==> src/rtl/mc_control_fsm_if.sv <==
// Bus between the multi-cycle control FSM and the datapath it steers.
// The controller side (master) reads instruction fields and status flags
// and drives the datapath strobes, selects and debug/status pulses.
interface mc_control_fsm_if;
    logic [6:0] op;
    logic [2:0] funct3;
    logic       Zero;
    logic       mem_ready;

    logic       PCWrite;
    logic       AdrSrc;
    logic       MemWrite;
    logic       IRWrite;
    logic       RegWrite;
    logic [1:0] ResultSrc;
    logic [1:0] ALUSrcA;
    logic [1:0] ALUSrcB;
    logic [1:0] ALUOp;
    logic [2:0] ImmSrc;
    logic       illegal_op;
    logic       instr_done;
    logic [3:0] state;

    modport master (
        input  op, funct3, Zero, mem_ready,
        output PCWrite, AdrSrc, MemWrite, IRWrite, RegWrite,
        output ResultSrc, ALUSrcA, ALUSrcB, ALUOp, ImmSrc,
        output illegal_op, instr_done, state
    );

    modport slave (
        output op, funct3, Zero, mem_ready,
        input  PCWrite, AdrSrc, MemWrite, IRWrite, RegWrite,
        input  ResultSrc, ALUSrcA, ALUSrcB, ALUOp, ImmSrc,
        input  illegal_op, instr_done, state
    );
endinterface

==> src/rtl/mc_control_fsm.sv <==
// Multi-cycle RISC-V style control unit. One state register walks each
// instruction through fetch, decode and its execution phases; all datapath
// controls are decoded combinationally from the current state and inputs.
module mc_control_fsm (
    input  logic             clk,
    input  logic             reset,
    mc_control_fsm_if.master bus
);

    typedef enum logic [3:0] {
        S_FETCH    = 4'd0,
        S_DECODE   = 4'd1,
        S_MEMADR   = 4'd2,
        S_MEMREAD  = 4'd3,
        S_MEMWB    = 4'd4,
        S_MEMWRITE = 4'd5,
        S_EXECR    = 4'd6,
        S_ALUWB    = 4'd7,
        S_EXECI    = 4'd8,
        S_JAL      = 4'd9,
        S_BRANCH   = 4'd10,
        S_JALR_ADR = 4'd11,
        S_JALR_JMP = 4'd12,
        S_AUIPC    = 4'd13,
        S_LUI      = 4'd14
    } state_t;

    localparam logic [6:0] OP_LOAD   = 7'b0000011;
    localparam logic [6:0] OP_STORE  = 7'b0100011;
    localparam logic [6:0] OP_RTYPE  = 7'b0110011;
    localparam logic [6:0] OP_ITYPE  = 7'b0010011;
    localparam logic [6:0] OP_BRANCH = 7'b1100011;
    localparam logic [6:0] OP_JAL    = 7'b1101111;
    localparam logic [6:0] OP_JALR   = 7'b1100111;
    localparam logic [6:0] OP_AUIPC  = 7'b0010111;
    localparam logic [6:0] OP_LUI    = 7'b0110111;

    state_t     r_state;
    state_t     w_next;
    logic       w_pcWrite;
    logic       w_adrSrc;
    logic       w_memWrite;
    logic       w_irWrite;
    logic       w_regWrite;
    logic [1:0] w_resultSrc;
    logic [1:0] w_aluSrcA;
    logic [1:0] w_aluSrcB;
    logic [1:0] w_aluOp;
    logic [2:0] w_immSrc;
    logic       w_illegal;
    logic       w_done;

    // State register; reset pulls the machine back to fetch without a clock.
    always_ff @(posedge clk or posedge reset) begin
        if (reset) begin
            r_state <= S_FETCH;
        end else begin
            r_state <= w_next;
        end
    end

    // Next-state and per-state control decode; anything not set stays 0.
    always_comb begin
        w_next      = S_FETCH;
        w_pcWrite   = 1'b0;
        w_adrSrc    = 1'b0;
        w_memWrite  = 1'b0;
        w_irWrite   = 1'b0;
        w_regWrite  = 1'b0;
        w_resultSrc = 2'b00;
        w_aluSrcA   = 2'b00;
        w_aluSrcB   = 2'b00;
        w_aluOp     = 2'b00;
        w_illegal   = 1'b0;
        w_done      = 1'b0;
        case (r_state)
            S_FETCH: begin
                w_aluSrcB   = 2'b10;
                w_resultSrc = 2'b10;
                w_irWrite   = bus.mem_ready;
                w_pcWrite   = bus.mem_ready;
                w_next      = bus.mem_ready ? S_DECODE : S_FETCH;
            end
            S_DECODE: begin
                w_aluSrcA = 2'b01;
                w_aluSrcB = 2'b01;
                case (bus.op)
                    OP_LOAD, OP_STORE: w_next = S_MEMADR;
                    OP_RTYPE:          w_next = S_EXECR;
                    OP_ITYPE:          w_next = S_EXECI;
                    OP_BRANCH:         w_next = S_BRANCH;
                    OP_JAL:            w_next = S_JAL;
                    OP_JALR:           w_next = S_JALR_ADR;
                    OP_AUIPC:          w_next = S_AUIPC;
                    OP_LUI:            w_next = S_LUI;
                    default: begin
                        w_next    = S_FETCH;
                        w_illegal = 1'b1;
                    end
                endcase
            end
            S_MEMADR: begin
                w_aluSrcA = 2'b10;
                w_aluSrcB = 2'b01;
                w_next    = bus.op[5] ? S_MEMWRITE : S_MEMREAD;
            end
            S_MEMREAD: begin
                w_adrSrc = 1'b1;
                w_next   = bus.mem_ready ? S_MEMWB : S_MEMREAD;
            end
            S_MEMWB: begin
                w_resultSrc = 2'b01;
                w_regWrite  = 1'b1;
                w_done      = 1'b1;
                w_next      = S_FETCH;
            end
            S_MEMWRITE: begin
                w_adrSrc   = 1'b1;
                w_memWrite = 1'b1;
                w_done     = bus.mem_ready;
                w_next     = bus.mem_ready ? S_FETCH : S_MEMWRITE;
            end
            S_EXECR: begin
                w_aluSrcA = 2'b10;
                w_aluOp   = 2'b10;
                w_next    = S_ALUWB;
            end
            S_EXECI: begin
                w_aluSrcA = 2'b10;
                w_aluSrcB = 2'b01;
                w_aluOp   = 2'b10;
                w_next    = S_ALUWB;
            end
            S_ALUWB: begin
                w_regWrite = 1'b1;
                w_done     = 1'b1;
                w_next     = S_FETCH;
            end
            S_JAL: begin
                w_aluSrcA = 2'b01;
                w_aluSrcB = 2'b10;
                w_pcWrite = 1'b1;
                w_next    = S_ALUWB;
            end
            S_BRANCH: begin
                w_aluSrcA = 2'b10;
                w_aluOp   = 2'b01;
                w_pcWrite = bus.Zero ^ bus.funct3[0];
                w_done    = 1'b1;
                w_next    = S_FETCH;
            end
            S_JALR_ADR: begin
                w_aluSrcA = 2'b10;
                w_aluSrcB = 2'b01;
                w_next    = S_JALR_JMP;
            end
            S_JALR_JMP: begin
                w_aluSrcA = 2'b01;
                w_aluSrcB = 2'b10;
                w_pcWrite = 1'b1;
                w_next    = S_ALUWB;
            end
            S_AUIPC: begin
                w_aluSrcA = 2'b01;
                w_aluSrcB = 2'b01;
                w_next    = S_ALUWB;
            end
            S_LUI: begin
                w_aluSrcA = 2'b11;
                w_aluSrcB = 2'b01;
                w_next    = S_ALUWB;
            end
            default: begin
                w_next = S_FETCH;
            end
        endcase
    end

    // Immediate format depends only on the opcode, whatever the state.
    always_comb begin
        w_immSrc = 3'b000;
        case (bus.op)
            OP_STORE:         w_immSrc = 3'b001;
            OP_BRANCH:        w_immSrc = 3'b010;
            OP_JAL:           w_immSrc = 3'b011;
            OP_LUI, OP_AUIPC: w_immSrc = 3'b100;
            default:          w_immSrc = 3'b000;
        endcase
    end

    assign bus.PCWrite    = w_pcWrite;
    assign bus.AdrSrc     = w_adrSrc;
    assign bus.MemWrite   = w_memWrite;
    assign bus.IRWrite    = w_irWrite;
    assign bus.RegWrite   = w_regWrite;
    assign bus.ResultSrc  = w_resultSrc;
    assign bus.ALUSrcA    = w_aluSrcA;
    assign bus.ALUSrcB    = w_aluSrcB;
    assign bus.ALUOp      = w_aluOp;
    assign bus.ImmSrc     = w_immSrc;
    assign bus.illegal_op = w_illegal;
    assign bus.instr_done = w_done;
    assign bus.state      = r_state;

endmodule

==> src/flat_wrapper.sv <==
// flat-port wrapper written by rule: the top's interface ports become plain ports
module mc_control_fsm_flat 
  (clk, reset, bus_op, bus_funct3, bus_Zero, bus_mem_ready, bus_PCWrite, bus_AdrSrc, bus_MemWrite, bus_IRWrite, bus_RegWrite, bus_ResultSrc, bus_ALUSrcA, bus_ALUSrcB, bus_ALUOp, bus_ImmSrc, bus_illegal_op, bus_instr_done, bus_state);
  mc_control_fsm_if bus_i ();
  input  logic clk;
  input  logic reset;
  input wire logic [$bits(bus_i.op)-1:0] bus_op;
  input wire logic [$bits(bus_i.funct3)-1:0] bus_funct3;
  input wire logic [$bits(bus_i.Zero)-1:0] bus_Zero;
  input wire logic [$bits(bus_i.mem_ready)-1:0] bus_mem_ready;
  output wire logic [$bits(bus_i.PCWrite)-1:0] bus_PCWrite;
  output wire logic [$bits(bus_i.AdrSrc)-1:0] bus_AdrSrc;
  output wire logic [$bits(bus_i.MemWrite)-1:0] bus_MemWrite;
  output wire logic [$bits(bus_i.IRWrite)-1:0] bus_IRWrite;
  output wire logic [$bits(bus_i.RegWrite)-1:0] bus_RegWrite;
  output wire logic [$bits(bus_i.ResultSrc)-1:0] bus_ResultSrc;
  output wire logic [$bits(bus_i.ALUSrcA)-1:0] bus_ALUSrcA;
  output wire logic [$bits(bus_i.ALUSrcB)-1:0] bus_ALUSrcB;
  output wire logic [$bits(bus_i.ALUOp)-1:0] bus_ALUOp;
  output wire logic [$bits(bus_i.ImmSrc)-1:0] bus_ImmSrc;
  output wire logic [$bits(bus_i.illegal_op)-1:0] bus_illegal_op;
  output wire logic [$bits(bus_i.instr_done)-1:0] bus_instr_done;
  output wire logic [$bits(bus_i.state)-1:0] bus_state;
  assign bus_i.op = bus_op;
  assign bus_i.funct3 = bus_funct3;
  assign bus_i.Zero = bus_Zero;
  assign bus_i.mem_ready = bus_mem_ready;
  assign bus_PCWrite = bus_i.PCWrite;
  assign bus_AdrSrc = bus_i.AdrSrc;
  assign bus_MemWrite = bus_i.MemWrite;
  assign bus_IRWrite = bus_i.IRWrite;
  assign bus_RegWrite = bus_i.RegWrite;
  assign bus_ResultSrc = bus_i.ResultSrc;
  assign bus_ALUSrcA = bus_i.ALUSrcA;
  assign bus_ALUSrcB = bus_i.ALUSrcB;
  assign bus_ALUOp = bus_i.ALUOp;
  assign bus_ImmSrc = bus_i.ImmSrc;
  assign bus_illegal_op = bus_i.illegal_op;
  assign bus_instr_done = bus_i.instr_done;
  assign bus_state = bus_i.state;
  mc_control_fsm u_core (.clk(clk), .reset(reset), .bus(bus_i));
endmodule
==> config.mk <==
export PLATFORM = ihp-sg13g2
export DESIGN_NAME = mc_control_fsm_flat
export DESIGN_NICKNAME = d
export VERILOG_FILES = /design/src/rtl/mc_control_fsm_if.sv /design/src/rtl/mc_control_fsm.sv /design/src/flat_wrapper.sv
export SDC_FILE = /design/constraint.sdc
export NUM_CORES = 1
export LEC_CHECK = 0
export ABC_AREA = 0
export BUFFER_PORTS_ARGS = -buffer_cell sg13g2_buf_2
export CAP_MARGIN = 20
export CORE_MARGIN = 25
export CORE_UTILIZATION = 30
export CTS_CLUSTER_DIAMETER = 200
export DETAILED_ROUTE_END_ITERATION = 8
export HOLD_SLACK_MARGIN = 0.05
export PLACE_DENSITY_LB_ADDON = 0.1
export SYNTH_ARGS = -nofsm -noshare
export SYNTH_HDL_FRONTEND = slang
export SYNTH_SLANG_ARGS = --single-unit
==> constraint.sdc <==
create_clock -name clk -period 0.8 [get_ports clk]
set_input_delay 0 -clock clk [delete_from_list [all_inputs] [get_ports clk]]
set_output_delay 0 -clock clk [all_outputs]
set_load 0.01 [all_outputs]
==> flow_summary.yaml, run 1 <==
outcome:
  status: "complete, but fails checks"
  violations: "negative setup slack"
synthesis:
  yosys-top-cells-count: "13 x nor2_1, 10 x nor2b_1, 9 x o21ai_1, 8 x nand2b_1, 7 x a21oi_1"
  synth_area_leaders: "dfrbpq_1 16%, nor2_1 7.5%, nor2b_1 7.2%"
  synth_fp_nets: 122
  yosys_warnings: 1
  ys_types: 30
  yosysMostFrequentCell: "nor2_1"
  synthCells: 108
  synth_top_cell_area_share_pct: 15.6
  avgSynthCellArea_um2: 11.6
  syn_area_um2: 1250
  synth_top_area_cell: "dfrbpq_1"
  synth-seq-cells: 4
  ys_seq_area_share_pct: 15.6
  synth_ff_type: "dfrbpq_1"
cts:
  clock_path_buffers: 2
  insertion_delay_ns: 0.14
  clkTransAtPathRegs_ns: 0.03
  cts-htree-levels: 1
  cts_tree: "done"
  clkSinkCount: 4
  cts_buffers: 3
  clock-root-buffer: "buf_2"
  cts_hold_buf: 0
global_routing:
  grt_start_max_net_pins: 8
  grt_usage_pct: 4.31
  grt_pass1_vias: 994
  grt_pass1_wl_um: 6230
  gr-total-overflow: 0
  antenna_found_initial: 0
placement:
  dpl_cell_area_um2: 1800
  place_congestion: 0.478
  io_buffers: 33
  place_ws_ns: -0.0359
  dpl.hpwl_um: 3100
final_layout:
  area_delta_synth_final_pct: 72.9
  drive_gt1_share_pct: 44.2
  stdcell_area_um2: 2170
  fin_nets: 197
  n_antenna_cell: 0
  fill_cells: 231
  largest_reg_flops: 4
drt:
  drt_wl_total_um: 4050
  drt_first_pass_iters: 4
  ant_nets: 0
  top_layer_used: "Metal4"
  remaining_drc_errors: 0
  wl_metal2_um: 2350
  routed-via-count: 949
  wl_per_cell_um: 22.4
  wl_metal4_um: 90
  viasPerCell: 5.24
  drtIter0Drc: 66
  wl_metal3_um: 1610
min_path:
  hold_path.class: "primary input to asynchronous set/reset pin"
sta:
  slew_viol_final: 0
  hold_viol: 0
  period_needed_ns: 0.915
  fanout_violations: 0
  relSlewSlack_pct: 91.2
  holdWs_ns: 0.136
  setup_viol: 14
  fmax_mhz: 1090
  finClkSkew_ns: 0.00322
  setup_slack_ns: -0.115
  rsz0062_at_grt: "yes"
  fin_crit_sh_pct: 114
  worstMarginPinSlew_ns: 0.221
floorplanning:
  die-area_um2: 13100
  core_area_um2: 3860
  taps: 0
  fp-row-count: 16
  die_h_um: 115
  die_w_um: 115
  num_io_pins: 36
  start_util_pct: 32.5
setup_path:
  critPathKind: "flop to output port"
  cp-start-kind: "flop"
  crit_fanout: 5
  cp.arrival_ns: 0.91
  cp.required_ns: 0.80
  critPathCaptureType: "output port"
pwr:
  ir_drop_uv: 5790
  power.density_nw_per_um2: 1020
  power.total_uw: 2210
  leakage_uw: 0.125
job:
  maxCapViolations: 0
[cell type report]
cell class / instances / area, um2 / area share [%]
multi-input cells: 90 / 971 / 44.8
repair buffers: 77 / 925 / 42.7
flip-flops and latches: 4 / 203 / 9.37
inverters: 7 / 41.7 / 1.92
clock buffers: 3 / 27.2 / 1.26
[power by group]
part	switching, uW	internal [uW]
combinational	721	972
clock	51.8	73.1
sequential	37.2	351
[worst max-delay path, stage by stage (launching register included)]
cell and delay, ns:
dfrbpq_2 0.21, buf_8 0.09, nand3b_1 0.11, nand2b_1 0.11, o21ai_1 0.06, a21o_1 0.12, buf_2 0.08
[path summary, 6_finish.rpt]
kind / start / end / slack, ns / cells after the start
worst max register to register: u_core.bus.state[1] / u_core.bus.state[2] / -0.05 / 5
worst max-delay path: u_core.bus.state[2] / bus_PCWrite / -0.11 / 6
max in group asynchronous: reset / u_core.bus.state[3] / 0.64 / 2
worst min register to register: u_core.bus.state[0] / u_core.bus.state[3] / 0.48 / 4
min in group clk: bus_mem_ready / u_core.bus.state[0] / 0.17 / 3
worst min-delay path: reset / u_core.bus.state[0] / 0.14 / 2
[routing by layer]
layer / GRT usage, % / up-vias
Metal2: 11.7 / 408
Metal1: - / 525
Metal3: 6.24 / 16
Metal5: 0 / -
Metal4: 0 / 0
[cells in the final DEF (no fill, tap or decap), drive strengths merged]
cell type,Yosys,layout
nand3b,2,2
nor3,8,8
xnor2,1,1
a221oi,1,1
and2,2,2
inv,7,7
buf,7,80
dfrbpq,4,4
or2,1,1
nor4,5,5
a21oi,7,7
mux2,3,3
o21ai,9,9
nand4,3,3
nor2b,11,11
nor2,13,13
nand3,1,1
nand2b,9,9
a22oi,4,4
nand2,5,5
a21o,2,2
xor2,3,3
[logic make-up after synthesis]
logic type | Yosys count | synth area share (%)
xor gates and xnor gates | 4 | 4.63
muxes | 3 | 4.34
AOI/OAI and AO/OA | 23 | 18.2
buffers and inverters | 14 | 11.0
and+or+nand+nor | 60 | 46.2
DFF | 4 | 15.6
[repair_timing]
| item | in CTS | in global routing |
|---|---|---|
| pin swaps | 7 | 10 |
| endpoints found under the setup margin | 17 | 18 |
| resized for setup | 22 | 16 |
| setup buffers | 11 | 1 |
| gates cloned | 0 | 0 |
[metrics by stage]
step                utilization [%]  TNS [ns]  cells
finish                         56.2    -0.771    181
global route                   56.2     -1.94    181
CTS                            53.0     -1.01    180
detailed placement             46.6    -0.141    166
global placement               46.6   -0.0413    166
floorplan                         -         0    108
No activity file was read; power rests on OpenSTA's default activity.
==> inputs of run 2 (changes only) <==
- REMOVE_ABC_BUFFERS: not set -> 1
==> run 2 against run 1 <==
  * The flow still finishes with violations (negative setup slack)
  * Routed wire length decreased by 2.9%
  * Count of clock-buffer cells in the layout unchanged
  * Power decreased by 12%
  * Critical path depth unchanged
  * First-iteration DRC count decreased by 26%
  * Register-to-register slack got worse by 0.06 ns
  * Sequential share of layout area increased by 0.82 points
  * Die area unchanged
  * Final cell count decreased by 2.2%
  * Global-route usage decreased by 0.14 points
  * Largest cell class unchanged
==> flow_summary.yaml, run 2 (synthesis gave the netlist of run 1 again) <==
placement:
  dpl.hpwl_um: 3160
  dp_cells: 166
  io_buffers: 33
  place_congestion: 0.503
  place_ws_ns: -0.0715
cts:
  clock-root-buffer: "buf_2"
  clock_path_buffers: 2
  cts-htree-levels: 1
  cts_hold_buf: 0
  clkSinkCount: 4
  cts_buffers: 3
  clkTransAtPathRegs_ns: 0.04
  insertion_delay_ns: 0.14
  cts_tree: "done"
setup_path:
  crit_slowest_cell: "dfrbpq_2"
  crit_path_cell_trace: "buf_8 -> nand3b_1 -> nand2b_1 -> o21ai_1 -> a21o_1 -> buf_2"
  critPathCaptureType: "output port"
  reg2reg_to: "u_core.bus.state[2]"
  max_stage_delay_ns: 0.22
  reg2reg_slack_ns: -0.11
  critPathKind: "flop to output port"
  cp.arrival_ns: 0.92
  critPathTopFamily: "flip-flops"
  crit_fanout: 4
  crit_buf_inv: 2
  cp.required_ns: 0.80
  worstReg2RegStart: "u_core.bus.state[2]"
  cp-start-kind: "flop"
  r2r_cells: 6
final_layout:
  layout_common_cells: "45 x buf_2, 20 x buf_1, 10 x nor2_1"
  final_core_util_pct: 51.6
  stdcell_count: 177
  largest_reg_flops: 4
  fin_nets: 193
  area_delta_synth_final_pct: 59.0
  fill_cells: 259
  multi_input_area_um2: 954
  n_antenna_cell: 0
  layout_commonest_cell: "buf_2"
  drive_gt1_share_pct: 42.9
  seqCellArea_um2: 203
sta:
  hold_viol: 0
  fmax_mhz: 1080
  rsz0062_at_grt: "yes"
  fanout_violations: 0
  period_needed_ns: 0.923
  worstMarginPinSlew_ns: 0.219
  finClkSkew_ns: 0.00729
  slew_viol_final: 0
  relSlewSlack_pct: 91.3
  setup_viol: 17
  setup_slack_ns: -0.123
  fin_crit_sh_pct: 115
global_routing:
  grt_usage_pct: 4.18
  grt_pass1_wl_um: 5990
  grt_pass1_vias: 960
  grt_start_max_net_pins: 9
  antenna_found_initial: 0
  gr-total-overflow: 0
drt:
  drtIter0Drc: 49
  drt_wl_total_um: 3930
  wl_per_cell_um: 22.2
  wl_metal2_um: 2310
  wl_metal3_um: 1530
  routed-via-count: 949
  ant_nets: 0
  remaining_drc_errors: 0
  drt_first_pass_iters: 4
  viasPerCell: 5.36
  wl_metal4_um: 96
job:
  maxCapViolations: 0
pwr:
  power.density_nw_per_um2: 975
  ir_drop_uv: 11100
  leakage_uw: 0.128
outcome:
  violations: "negative setup slack"
  status: "complete, but fails checks"
floorplanning:
  die-area_um2: 13100
  die_h_um: 115
  taps: 0
  die_w_um: 115
  num_io_pins: 36
  core_area_um2: 3860
  start_util_pct: 32.5
  fp-row-count: 16
min_path:
  hold_path.class: "primary input to asynchronous set/reset pin"
## run 2: changes by cell type in the layout (fill, tap and decap cells not counted), moves of 2 or more
cell,before,now
buf_16,4,0
buf_1,22,20
nor3_1,3,5
nor3_2,5,3
## run 2: layout make-up
cell class                 instances  share of cell area, %
timing repair buffer              73                   38.5
multi-input combinational         90                   47.9
sequential                         4                   10.2
clock buffer                       3                   1.36
inverter                           7                   2.09
## run 2: power by group
part | switching [uW] | internal [uW]
clock network | 57.8 | 73.3
logic | 648 | 758
registers | 54.1 | 351
total | 760 | 1180
## run 2: worst max path at each step
stage	end	from	depth (start not counted)
2_1_floorplan	u_core.bus.state[2]	u_core.bus.state[1]	4
3_3_place_gp	u_core.bus.state[2]	u_core.bus.state[2]	5
3_5_place_dp	u_core.bus.state[2]	u_core.bus.state[2]	5
4_1_cts	bus_ALUSrcB[1]	u_core.bus.state[2]	7
5_1_grt	bus_PCWrite	u_core.bus.state[2]	6
6_report	bus_PCWrite	u_core.bus.state[2]	6
## run 2: what timing repair did
item,CTS,global route
pin swaps,5,3
gates resized for setup,15,14
setup buffers,7,1
endpoints found under the hold margin,0,0
endpoints found under the setup margin,18,19
## run 2: per-layer routing
| metal | vias up | track usage (%) | part of all wire (%) |
|---|---|---|---|
| Metal1 | 514 | - | - |
| Metal2 | 415 | 11.6 | 59 |
| Metal3 | 20 | 5.62 | 39 |
| Metal4 | 0 | 0.222 | 2.4 |
| Metal5 | - | 0 | 0 |
## run 2: per-stage QoR
step	hold WS, ns	cell area, um2	power [uW]	setup TNS, ns
5_1_grt	0.155	1990	2100	-2.40
3_3_place_gp	0.249	1710	1550	-0.0923
6_report	0.132	1990	1940	-1.20
2_1_floorplan	0.0707	1160	975	-0.615
4_1_cts	0.141	1870	1860	-1.23
3_5_place_dp	0.250	1710	1560	-0.119
==> inputs of run 3 (changes only) <==
- CAP_MARGIN: 20 -> not set
- CORE_AREA: not set -> 25 25 88 91
- CORE_MARGIN: 25 -> not set
- CORE_UTILIZATION: 30 -> not set
- DIE_AREA: not set -> 0 0 113 116
==> run 3 against run 2 <==
  * The run still ends with negative setup slack unresolved
  * Core utilization up 0.21 points
  * Sequential share of layout area is 0.42 points lower
  * Die area is 0.27% lower
  * Combinational power increased by 8%
  * Count of clock-buffer cells in the layout unchanged
  * Via count increased by 2.7%
  * Sequential power shrank 3%
  * Flip-flop and latch count stayed put
  * Register-to-register slack better by 0.05 ns
  * Final cell count rose by 4.5%
  * Clock skew decreased by 0.0034 ns
  * Clock power shrank 5%
  * Largest cell class unchanged
  * Highest routed layer unchanged
==> flow_summary.yaml, run 3 (synthesis gave the netlist of run 1 again) <==
sta:
  rsz0062_at_grt: "yes"
  hold_viol: 0
  period_needed_ns: 0.895
  finClkSkew_ns: 0.00386
  setup_slack_ns: -0.0949
  fanout_violations: 0
  fin_crit_sh_pct: 112
  fmax_mhz: 1120
  worstMarginPinSlew_ns: 0.225
  slew_viol_final: 0
  setup_viol: 15
  relSlewSlack_pct: 91.0
floorplanning:
  die_w_um: 113
  start_util_pct: 31.3
  die_h_um: 116
  core_area_um2: 4010
  fp-row-count: 17
  taps: 0
  num_io_pins: 36
  die-area_um2: 13100
global_routing:
  gr-total-overflow: 0
  grt_pass1_vias: 996
  grt_pass1_wl_um: 6220
  grt_usage_pct: 4.20
  grt_start_max_net_pins: 9
  antenna_found_initial: 0
placement:
  place_ws_ns: -0.0206
  place_congestion: 0.514
  io_buffers: 33
  dpl.hpwl_um: 3160
final_layout:
  layout_common_cells: "47 x buf_2, 28 x buf_1, 9 x nor2b_1, 9 x nor2_1, 9 x o21ai_1"
  area_delta_synth_final_pct: 65.8
  drive_gt1_share_pct: 43.8
  n_antenna_cell: 0
  layout_commonest_cell: "buf_2"
  fin_nets: 201
  largest_reg_flops: 4
outcome:
  violations: "negative setup slack"
  status: "complete, but fails checks"
drt:
  wl_per_cell_um: 22.1
  drt_first_pass_iters: 4
  viasPerCell: 5.27
  ant_nets: 0
  drt_wl_total_um: 4080
  routed-via-count: 975
  drtIter0Drc: 58
  remaining_drc_errors: 0
cts:
  cts_hold_buf: 0
  cts-htree-levels: 1
  insertion_delay_ns: 0.14
  cts_tree: "done"
  clkSinkCount: 4
  clkTransAtPathRegs_ns: 0.03
  clock-root-buffer: "buf_2"
  cts_buffers: 3
  clock_path_buffers: 2
setup_path:
  cp.arrival_ns: 0.89
  crit_slowest_cell: "dfrbpq_2"
  critPathKind: "flop to output port"
  crit_buf_inv: 2
  cp-start-kind: "flop"
  critPathCaptureType: "output port"
  max_stage_delay_ns: 0.21
  cp.required_ns: 0.80
  crit_fanout: 6
  critPathTopFamily: "simple AND/OR/NAND/NOR gates"
  crit_path_cell_trace: "buf_1 -> nand3b_1 -> nand2b_1 -> o21ai_1 -> a21o_1 -> buf_2"
pwr:
  power.density_nw_per_um2: 979
  power.total_uw: 2040
  leakage_uw: 0.131
  ir_drop_uv: 11300
min_path:
  hold_path.class: "primary input to asynchronous set/reset pin"
job:
  maxCapViolations: 0
==> run 3: per-layer routing <==
metal | routed length (um) | track usage [%] | up-vias
Metal1 | - | - | 529
Metal2 | 2300 | 10.3 | 435
Metal3 | 1740 | 6.83 | 11
Metal4 | 48 | 0 | 0
Metal5 | 0 | 0 | -
==> run 3: layout make-up <==
| class | count | area [um2] |
|---|---|---|
| Multi-Input combinational cell | 90 | 998 |
| Sequential cell | 4 | 203 |
| Clock buffer | 3 | 27.2 |
| Inverter | 7 | 45.4 |
| Timing Repair Buffer | 81 | 806 |
| Fill cell | 266 | 1930 |
==> run 3: final timing paths <==
path                                startpoint  slack (ns)  cells after the start                  end
max                        u_core.bus.state[3]       -0.09                      6          bus_PCWrite
min                                      reset        0.16                      2  u_core.bus.state[3]
max reg2reg                u_core.bus.state[1]       -0.06                      5  u_core.bus.state[2]
min reg2reg                u_core.bus.state[0]        0.47                      3  u_core.bus.state[3]
max in group asynchronous                reset        0.62                      2  u_core.bus.state[2]
min in group clk                 bus_mem_ready        0.18                      4  u_core.bus.state[2]
==> run 3: power by group <==
part / internal (uW) / switching [uW]
logic: 805 / 713
clock network: 73.1 / 50.8
registers: 351 / 43.1
total: 1230 / 807
==> run 3: what timing repair did <==
| item | in CTS | in global routing |
|---|---|---|
| setup buffers | 7 | 11 |
| setup endpoints to repair | 18 | 19 |
| pin swaps | 14 | 10 |
| gates cloned | 0 | 0 |
| gates resized for setup | 22 | 19 |
==> run 3: worst reg2reg max path, delay by kind of cell (launching register included) <==
| family | cells | stage delay (ns) |
|---|---|---|
| and+or+nand+nor | 2 | 0.27 |
| DFF | 1 | 0.19 |
| AOI/OAI and AO/OA | 2 | 0.16 |
| buffers and inverters | 1 | 0.11 |
==> run 3: stage by stage <==
stage | hold slack (ns) | instance area, um2 | std cells | TNS [ns] | utilization [%]
2_1_floorplan | 0.0707 | 1160 | 101 | -0.615 | -
3_3_place_gp | 0.242 | 1700 | 164 | -0.115 | 42.5
3_5_place_dp | 0.246 | 1700 | 164 | -0.0979 | 42.5
4_1_cts | 0.158 | 1880 | 174 | -0.741 | 47.0
5_1_grt | 0.156 | 2080 | 185 | -1.80 | 51.9
6_report | 0.159 | 2080 | 185 | -0.682 | 51.9
